===== src/rtl/jtag_tap_sync.sv =====
// -----------------------------------------------------------------------------
// jtag_tap_sync
//
// IEEE 1149.1 TAP controller running entirely in the system clock domain.
// The pad-level TCK/TMS/TDI are oversampled through two-flop synchronizers and
// a third TCK flop provides rise/fall edge pulses; every TAP action happens on
// a wb_clk_i edge qualified by one of those pulses. Provides IDCODE and BYPASS
// data registers locally and a strobe-based DR port for the debug interface.
//
// Ports
//   wb_clk_i        system clock (the only clock)
//   wb_rst_i        asynchronous active-high reset
//   tck_pad_i       JTAG TCK pad (asynchronous, oversampled)
//   tms_pad_i       JTAG TMS pad
//   tdi_pad_i       JTAG TDI pad
//   tdo_pad_o       JTAG TDO pad, updated on synchronized TCK fall
//   debug_select_o  active IR holds DEBUG
//   capture_dr_o    one-cycle strobe: Capture-DR left with DEBUG selected
//   shift_dr_o      one-cycle strobe: Shift-DR TCK rise with DEBUG selected
//   update_dr_o     one-cycle strobe: Update-DR entered with DEBUG selected
//   tdi_o           synchronized TDI, valid with shift_dr_o
//   debug_tdo_i     debug DR serial output, sampled on the TCK fall
//
// State table
//   state        | meaning
//   ST_TLR       | Test-Logic-Reset, IR forced to IDCODE
//   ST_RTI       | Run-Test/Idle
//   ST_SEL_DR    | Select-DR-Scan
//   ST_CAP_DR    | Capture-DR, selected DR loaded on leaving
//   ST_SHIFT_DR  | Shift-DR, selected DR shifts on each TCK rise
//   ST_EXIT1_DR  | Exit1-DR
//   ST_PAUSE_DR  | Pause-DR, DR held
//   ST_EXIT2_DR  | Exit2-DR
//   ST_UPD_DR    | Update-DR
//   ST_SEL_IR    | Select-IR-Scan
//   ST_CAP_IR    | Capture-IR, IR shift register loaded with 4'b0101
//   ST_SHIFT_IR  | Shift-IR
//   ST_EXIT1_IR  | Exit1-IR
//   ST_PAUSE_IR  | Pause-IR, IR shift register held
//   ST_EXIT2_IR  | Exit2-IR
//   ST_UPD_IR    | Update-IR, active IR loaded on entry
// -----------------------------------------------------------------------------
module jtag_tap_sync #(
    parameter logic [31:0] IDCODE_VALUE = 32'h149511c3,
    // Instruction decode below assumes 4 bits; kept as a parameter for
    // readability only.
    parameter int          IR_WIDTH     = 4
) (
    input  logic wb_clk_i,
    input  logic wb_rst_i,
    input  logic tck_pad_i,
    input  logic tms_pad_i,
    input  logic tdi_pad_i,
    output logic tdo_pad_o,
    output logic debug_select_o,
    output logic capture_dr_o,
    output logic shift_dr_o,
    output logic update_dr_o,
    output logic tdi_o,
    input  logic debug_tdo_i
);

    localparam logic [IR_WIDTH-1:0] IR_IDCODE  = IR_WIDTH'(4'b0010);
    localparam logic [IR_WIDTH-1:0] IR_DEBUG   = IR_WIDTH'(4'b1000);
    localparam logic [IR_WIDTH-1:0] IR_CAPTURE = IR_WIDTH'(4'b0101);

    typedef enum logic [3:0] {
        ST_TLR,
        ST_RTI,
        ST_SEL_DR,
        ST_CAP_DR,
        ST_SHIFT_DR,
        ST_EXIT1_DR,
        ST_PAUSE_DR,
        ST_EXIT2_DR,
        ST_UPD_DR,
        ST_SEL_IR,
        ST_CAP_IR,
        ST_SHIFT_IR,
        ST_EXIT1_IR,
        ST_PAUSE_IR,
        ST_EXIT2_IR,
        ST_UPD_IR
    } tap_state_e;

    tap_state_e state_q, state_d;
    tap_state_e state_nxt;

    // Synchronizers: bit 0 is the first sampling flop.
    logic [2:0] tck_sync_q, tck_sync_d;
    logic [1:0] tms_sync_q, tms_sync_d;
    logic [1:0] tdi_sync_q, tdi_sync_d;
    logic [1:0] sync_fill_q, sync_fill_d;
    logic       tck_armed_q, tck_armed_d;

    logic [IR_WIDTH-1:0] ir_q, ir_d;
    logic [IR_WIDTH-1:0] ir_sr_q, ir_sr_d;
    logic [31:0]         id_sr_q, id_sr_d;
    logic                bypass_q, bypass_d;
    logic                tdo_q, tdo_d;
    logic                tdi_out_q, tdi_out_d;
    logic                capture_q, capture_d;
    logic                shift_q, shift_d;
    logic                update_q, update_d;

    logic tck_rise;
    logic tck_fall;
    logic tms_s;
    logic tdi_s;
    logic sel_idcode;
    logic sel_debug;
    logic sel_bypass;
    logic dr_serial;

    assign tms_s = tms_sync_q[1];
    assign tdi_s = tdi_sync_q[1];

    // The synchronizer resets to 0, so a TCK held high through reset release
    // would otherwise look like a rise. A rise is only honoured once a real
    // low sample has been seen at the second synchronizer stage.
    assign tck_rise = tck_sync_q[1] & ~tck_sync_q[2] & tck_armed_q;
    assign tck_fall = ~tck_sync_q[1] & tck_sync_q[2];

    assign sel_idcode = (ir_q == IR_IDCODE);
    assign sel_debug  = (ir_q == IR_DEBUG);
    assign sel_bypass = ~sel_idcode & ~sel_debug;

    always_comb begin
        dr_serial = bypass_q;
        if (sel_idcode) begin
            dr_serial = id_sr_q[0];
        end else if (sel_debug) begin
            dr_serial = debug_tdo_i;
        end
    end

    // -------------------------------------------------------------------------
    // State register
    // -------------------------------------------------------------------------
    always_ff @(posedge wb_clk_i or posedge wb_rst_i) begin
        if (wb_rst_i) begin
            state_q <= ST_TLR;
        end else begin
            state_q <= state_d;
        end
    end

    // -------------------------------------------------------------------------
    // Next-state logic
    // -------------------------------------------------------------------------
    always_comb begin
        state_nxt = state_q;
        case (state_q)
            ST_TLR:      state_nxt = tms_s ? ST_TLR      : ST_RTI;
            ST_RTI:      state_nxt = tms_s ? ST_SEL_DR   : ST_RTI;
            ST_SEL_DR:   state_nxt = tms_s ? ST_SEL_IR   : ST_CAP_DR;
            ST_CAP_DR:   state_nxt = tms_s ? ST_EXIT1_DR : ST_SHIFT_DR;
            ST_SHIFT_DR: state_nxt = tms_s ? ST_EXIT1_DR : ST_SHIFT_DR;
            ST_EXIT1_DR: state_nxt = tms_s ? ST_UPD_DR   : ST_PAUSE_DR;
            ST_PAUSE_DR: state_nxt = tms_s ? ST_EXIT2_DR : ST_PAUSE_DR;
            ST_EXIT2_DR: state_nxt = tms_s ? ST_UPD_DR   : ST_SHIFT_DR;
            ST_UPD_DR:   state_nxt = tms_s ? ST_SEL_DR   : ST_RTI;
            ST_SEL_IR:   state_nxt = tms_s ? ST_TLR      : ST_CAP_IR;
            ST_CAP_IR:   state_nxt = tms_s ? ST_EXIT1_IR : ST_SHIFT_IR;
            ST_SHIFT_IR: state_nxt = tms_s ? ST_EXIT1_IR : ST_SHIFT_IR;
            ST_EXIT1_IR: state_nxt = tms_s ? ST_UPD_IR   : ST_PAUSE_IR;
            ST_PAUSE_IR: state_nxt = tms_s ? ST_EXIT2_IR : ST_PAUSE_IR;
            ST_EXIT2_IR: state_nxt = tms_s ? ST_UPD_IR   : ST_SHIFT_IR;
            ST_UPD_IR:   state_nxt = tms_s ? ST_SEL_DR   : ST_RTI;
            default:     state_nxt = ST_TLR;
        endcase
        state_d = tck_rise ? state_nxt : state_q;
    end

    // -------------------------------------------------------------------------
    // Datapath / output logic
    // -------------------------------------------------------------------------
    always_comb begin
        tck_sync_d  = {tck_sync_q[1:0], tck_pad_i};
        tms_sync_d  = {tms_sync_q[0], tms_pad_i};
        tdi_sync_d  = {tdi_sync_q[0], tdi_pad_i};
        sync_fill_d = {sync_fill_q[0], 1'b1};
        tck_armed_d = tck_armed_q | (sync_fill_q[1] & ~tck_sync_q[1]);

        ir_d      = ir_q;
        ir_sr_d   = ir_sr_q;
        id_sr_d   = id_sr_q;
        bypass_d  = bypass_q;
        tdo_d     = tdo_q;
        tdi_out_d = tdi_out_q;
        capture_d = 1'b0;
        shift_d   = 1'b0;
        update_d  = 1'b0;

        if (tck_rise) begin
            case (state_q)
                ST_CAP_IR: begin
                    ir_sr_d = IR_CAPTURE;
                end
                ST_SHIFT_IR: begin
                    ir_sr_d = {tdi_s, ir_sr_q[IR_WIDTH-1:1]};
                end
                ST_CAP_DR: begin
                    if (sel_idcode) begin
                        id_sr_d = IDCODE_VALUE;
                    end
                    if (sel_bypass) begin
                        bypass_d = 1'b0;
                    end
                    capture_d = sel_debug;
                end
                ST_SHIFT_DR: begin
                    if (sel_idcode) begin
                        id_sr_d = {tdi_s, id_sr_q[31:1]};
                    end
                    if (sel_bypass) begin
                        bypass_d = tdi_s;
                    end
                    if (sel_debug) begin
                        shift_d   = 1'b1;
                        tdi_out_d = tdi_s;
                    end
                end
                default: begin
                end
            endcase

            // Update actions fire on entry; the shift register is not touched
            // on this rise because state_q is an Exit state.
            if (state_d == ST_UPD_IR) begin
                ir_d = ir_sr_q;
            end
            if (state_d == ST_UPD_DR) begin
                update_d = sel_debug;
            end
            if (state_d == ST_TLR) begin
                ir_d = IR_IDCODE;
            end
        end

        if (tck_fall) begin
            if (state_q == ST_SHIFT_IR) begin
                tdo_d = ir_sr_q[0];
            end else if (state_q == ST_SHIFT_DR) begin
                tdo_d = dr_serial;
            end else begin
                tdo_d = 1'b0;
            end
        end
    end

    always_ff @(posedge wb_clk_i or posedge wb_rst_i) begin
        if (wb_rst_i) begin
            tck_sync_q  <= '0;
            tms_sync_q  <= '0;
            tdi_sync_q  <= '0;
            sync_fill_q <= '0;
            tck_armed_q <= 1'b0;
            ir_q        <= IR_IDCODE;
            ir_sr_q     <= '0;
            id_sr_q     <= '0;
            bypass_q    <= 1'b0;
            tdo_q       <= 1'b0;
            tdi_out_q   <= 1'b0;
            capture_q   <= 1'b0;
            shift_q     <= 1'b0;
            update_q    <= 1'b0;
        end else begin
            tck_sync_q  <= tck_sync_d;
            tms_sync_q  <= tms_sync_d;
            tdi_sync_q  <= tdi_sync_d;
            sync_fill_q <= sync_fill_d;
            tck_armed_q <= tck_armed_d;
            ir_q        <= ir_d;
            ir_sr_q     <= ir_sr_d;
            id_sr_q     <= id_sr_d;
            bypass_q    <= bypass_d;
            tdo_q       <= tdo_d;
            tdi_out_q   <= tdi_out_d;
            capture_q   <= capture_d;
            shift_q     <= shift_d;
            update_q    <= update_d;
        end
    end

    assign tdo_pad_o      = tdo_q;
    assign debug_select_o = sel_debug;
    assign capture_dr_o   = capture_q;
    assign shift_dr_o     = shift_q;
    assign update_dr_o    = update_q;
    assign tdi_o          = tdi_out_q;

endmodule


===== config.mk =====
export PLATFORM = ihp-sg13g2
export DESIGN_NAME = jtag_tap_sync
export DESIGN_NICKNAME = d
export VERILOG_FILES = /design/src/rtl/jtag_tap_sync.sv
export SDC_FILE = /design/constraint.sdc
export NUM_CORES = 1
export LEC_CHECK = 0
export CAP_MARGIN = 30
export CORE_ASPECT_RATIO = 0.9
export CORE_MARGIN = 18
export CORE_UTILIZATION = 55
export CTS_CLUSTER_SIZE = 8
export DETAILED_ROUTE_END_ITERATION = 16
export DONT_BUFFER_PORTS = 1
export PLACE_DENSITY_LB_ADDON = 0.05
export RECOVER_POWER = 25
export SLEW_MARGIN = 20
export SYNTH_ARGS = -nofsm -noshare
export SYNTH_HDL_FRONTEND = slang
export SYNTH_SLANG_ARGS = --single-unit

===== constraint.sdc =====
create_clock -name wb_clk_i -period 2.8 [get_ports wb_clk_i]
set_input_delay 0.28 -clock wb_clk_i [delete_from_list [all_inputs] [get_ports wb_clk_i]]
set_output_delay 0.28 -clock wb_clk_i [all_outputs]
set_load 0.02 [all_outputs]

# [Yosys cells after proc, flatten, opt, wreduce, memory -nomap -nowiden]
# Cells that the tools add are included.
[word_totals] ff_bits=60 output_inout_bits=6 input_bits=6
[classes] n_bitwise=10 n_reduce_logical=13 eq_ne=23 muxes=34
[ops] operator="$mux W32" n=2
[ops] operator="$pmux W32 S2" n=1
[ops] operator="$pmux W4 S12" n=1
[ops] operator="$eq A4 B4 Y1 const B" n=11
[ops] operator="$mux W4" n=7
[ops] operator="$eq A4 B3 Y1 const B" n=4
[ops] operator="$mux W1" n=16
[ops] operator="$eq A4 B2 Y1 const B" n=3
[ops] operator="$logic_not A4 Y1" n=2
[ops] operator="$ne A2 B2 Y1 const B" n=4
[ops] operator="$pmux W4 S2" n=1
[ops] operator="$reduce_and A4 Y1" n=2
[ops] operator="$mux W2" n=3
[ops] operator="$mux W3" n=2
[ops] operator="$reduce_bool A2 Y1" n=3
[ops] operator="$and A1 B1 Y1" n=5
[ops] operator="$eq A4 B1 Y1 const B" n=1
[ops] operator="$not A1 Y1" n=4
[ops] operator="$reduce_and A2 Y1" n=2
[ops] operator="$reduce_or A2 Y1" n=2
[ops] operator="$reduce_and A3 Y1" n=1
[ops] operator="$reduce_or A3 Y1" n=1
[ops] operator="$pmux W1 S2" n=1
[ops] operator="$or A1 B1 Y1" n=1

# [Longest topological paths before layout]
[logic_depth] ltp_word=7 ltp_mapped=8 mapped_depth_nobuf=5

# [Least setup slack after synthesis]
# Ideal clock, no wire load.
[synth_path] kind="register -> register" startpoint="reg state_q[0]" endpoint="reg id_sr_q[12]" synth_period_minus_slack_ps=1054 setup_slack_ps=1746 arrival_time_ps=931 path_stages_with_launch=9 cell_sequence="dfrbpq_1 -> buf_4 -> nand2b_2 -> o21ai_1 -> nand4_1 -> buf_4 -> buf_8 -> nor3_2 -> a21oi_1"
[synth_between] elab_chain_cells=3 elab_cells_between_ends=7
[synth_lines] element="start: declaration" line_no="86" source="tap_state_e state_q, state_d;"
[synth_lines] element="start signal: assignment" line_no="144" source="state_q <= state_d;"
[synth_lines] element="$eq A4 B2 Y1 or $eq A4 B3 Y1 (tied branches)" line_no="196" source="case (state_q)"
[synth_lines] element="$ne A2 B2 Y1 (no source line) or $reduce_bool A2 Y1 (tied branches)"
[synth_lines] element="$reduce_and A4 Y1 (no source line)"
[synth_lines] element="end signal: assignment" line_no="276" source="id_sr_q <= id_sr_d;"
[synth_lines] element="end: declaration" line_no="98" source="logic [31:0] id_sr_q, id_sr_d;"
# Several ways; a longest one is shown, not always the timed one.
# A chain may end at the register's enable or synchronous reset.

# [Worst setup path after layout]
[layout_path] startpoint="reg state_q[1]" endpoint="reg id_sr_q[12]"
# Same word-level chain as after synthesis.

==> metrics.md <==
| Metric | Value |
|---|---|
| Status | `finished, violations left` |
| Failing checks | `max-fanout violations` |
| DR WL/cell | `22.3 um` |
| Clk slew on worst S/H paths | `0.03 ns` |
| Initial antenna violation count | `0` |
| Post-synthesis sequential area ratio | `59.0%` |
| DRT Wirelength | `7020 um` |
| Vias in the first global route | `2,047` |
| Min-delay worst type | `flip-flop to flip-flop` |
| Clock network power share | `27.2%` |
| Max Cap Viol | `0` |
| Synth Register Bits | `60` |
| Placed cells | `290` |
| Share of cells above drive strength 1 | `9.55%` |
| Startpoint types | `flip-flop` |
| Fin. Hold Viols | `0` |
| Mux contribution to synthesized area | `1.82%` |
| GP Congestion | `0.492` |
| First-pass DRT Iterations | `4` |
| Final HPWL DP | `5030 um` |
| FMAX | `0.595 GHz` |
| Fillers | `447` |
| Largest net degree at the start of global routing | `17` |
| Final setup viols | `0` |
| Global-route wire length before repair | `12,100 um` |
| Pleak | `0.228 uW` |
| Row count | `23` |
| ANT cells | `0` |
| Mapped Cells | `277` |
| DR iter-0 viols | `109` |
| Yosys warns | `1` |
| Final setup TNS | `0 ns` |
| Sink Count | `60` |
| Tap cells | `0` |
| Sw Pwr | `527 uW` |
| DIE AREA | `0.0172 mm^2` |
| Hold path cells | `0` |
| Pins Over Slew Limit | `0` |
| Reg power frac | `58.0%` |
| Avg Vias per Cell | `6.22` |
| Compound-gate portion of the synthesized area | `13.0%` |
| Num CTS Buffers | `17` |
| WS Path Type | `flip-flop to flip-flop` |
| TritonCTS clock tree | `built` |
| Postcts setup bufs | `0` |
| # port buffers | `0` |
| Worst Reg2Reg Path Length in Cells | `9` |
| Overflow after GRT | `0` |
| Int Pwr | `1930 uW` |
| Area delta synth->final | `9.76%` |
| Combinational power share | `14.8%` |
| Synth cell types | `29` |
| Most common cell in the netlist | `dfrbpq_1` |
| Peak supply drop | `3420 uV` |
| Cell Area, Synth | `0.00498 mm^2` |
| Layout Cells excl Fill | `314` |
| Top FF cell, synth | `dfrbpq_1` |
| Syn_nets | `283` |
| Max-fanout violation count | `1` |
| Clock skew | `0.00620 ns` |
| Yosys top cell by area | `dfrbpq_1` |
| Minimum clock period | `1.68 ns` |
| Share of the synthesized area in the top cell type | `59.0%` |
| Worst Path Max Fanout | `8` |
| PwrDens | `450 mW/mm^2` |
| XOR/XNOR Fraction of Synth Area | `0%` |
| CP required | `3.00 ns` |
| Core Area | `0.00868 mm^2` |
| Worst Tran Pin Value | `0.499 ns` |
| Crit end category | `flip-flop` |
| CTS HTree Levels | `4` |
| CTS Buffer Depth | `2` |
| Max_slew headroom | `80.1%` |
| Chip height | `126 um` |
| Largest family of logic cells by synthesized area | `simple AND/OR/NAND/NOR gates` |
| CTS root buf | `buf_4` |
| Layout Nets | `318` |
| Total Routing Usage GR | `6.37%` |
| Synth cell count leaders | `dfrbpq_1, nand2_1, o21ai_1` |
| Switching Share | `21.4%` |
| Post-DRT Antenna Nets | `0` |
| Critical Path AT | `1.88 ns` |
| Period Utilization, post-route | `60.0%` |
| Clock Latency Late Sink | `0.33 ns` |
| Via count | `1,954` |
| Detailed-route DRC error count | `0` |
| Simple-gate share of the synthesized area | `19.4%` |
| I/O pins | `12` |
| Starting Density | `57.4%` |
| Mapped Avg Cell Area | `18.0 um^2` |
| RSZ-0062 raised after global routing | `false` |
| CTS Hold Buffers Added | `3` |
| Top cells by area in the synthesized netlist | `dfrbpq_1, nand2_1, o21ai_1` |
| Cts repair resizes | `0` |
| Chip Width | `136 um` |
[registers in the layout, indices dropped and copies added, names as in the netlist]
signal,flops
tck_armed_q,1
id_sr_q,32
tdo_pad_o,1
tdi_sync_q,2
tms_sync_q,2
sync_fill_q,2
shift_dr_o,1
ir_sr_q,4
state_q,4
bypass_q,1
tdi_o,1
ir_q,4
update_dr_o,1
tck_sync_q,3
capture_dr_o,1
[routing by layer]
metal	vias up	part of all wire, %	wire [um]	GRT usage [%]
Metal5	-	0	0	0
Metal4	0	1.6	113	0
Metal3	26	50	3470	11.6
Metal2	877	49	3430	14.1
Metal1	1051	-	-	-
[final timing paths]
kind	slack [ns]	start	endpoint
worst max-delay path	1.12	state_q[1]	id_sr_q[12]
worst min-delay path	0.19	tdi_sync_q[0]	tdi_sync_q[1]
worst max register to register	1.12	state_q[1]	id_sr_q[12]
worst min register to register	0.19	tdi_sync_q[0]	tdi_sync_q[1]
max in group asynchronous	1.94	wb_rst_i	id_sr_q[2]
min in group asynchronous	0.22	wb_rst_i	id_sr_q[28]
[kinds of logic after synthesis]
kind of cell           count (synthesis)
other                                  1
muxes                                  5
AOI/OAI and AO/OA                     65
DFF                                   60
and+or+nand+nor                      104
buffers and inverters                 42
[power groups by stage]
stage	Combinational (uW)	Sequential (uW)	Clock, uW
after floorplan	305	1410	0
after global placement	357	1440	0
after detailed placement	359	1440	0
after CTS	363	1430	686
after global routing	411	1440	725
final	364	1430	670
[worst max-delay path, cell delays in order (launching register included)]
cell	delay [ns]
dfrbpq_1	0.23
buf_1	0.19
nand3b_1	0.13
o21ai_1	0.08
nand4_1	0.24
buf_1	0.20
buf_1	0.17
buf_1	0.17
nor3_2	0.10
a21oi_1	0.05
[layout by cell type, fill, tap and decap left out, types with 7 or more instances in the layout]
cell      Yosys  layout
nand2_1      48      48
nor3_1        9       9
nor3_2        9       9
a21oi_1      17      17
inv_1        23      27
buf_1         8      31
dfrbpq_1     60      60
o21ai_1      33      33
buf_8         1      16
and2_1        7       7
a21o_1        8       8
nor2_1        7       7
[cell type report]
cell class / count / area [um^2] / area share [%]
tie: 1 / 7.26 / 0.133
clock inverter: 4 / 21.8 / 0.398
inverter: 24 / 132 / 2.42
multi-input combinational: 174 / 1700 / 31.1
timing repair buffer: 34 / 274 / 5.01
sequential: 60 / 2940 / 53.7
clock buffer: 17 / 392 / 7.16
[through the flow]
step	power (uW)	setup slack [ns]	util [%]	hold slack, ns	area, um^2
floorplan	1720	1.26	-	0.184	4980
global placement	1790	1.21	57.7	0.185	5010
detailed placement	1800	1.14	57.7	0.184	5010
CTS	2480	1.13	63.0	0.194	5470
global route	2580	0.941	63.0	0.194	5470
finish	2460	1.12	63.0	0.195	5470
Power figures use the tool's default switching activity.
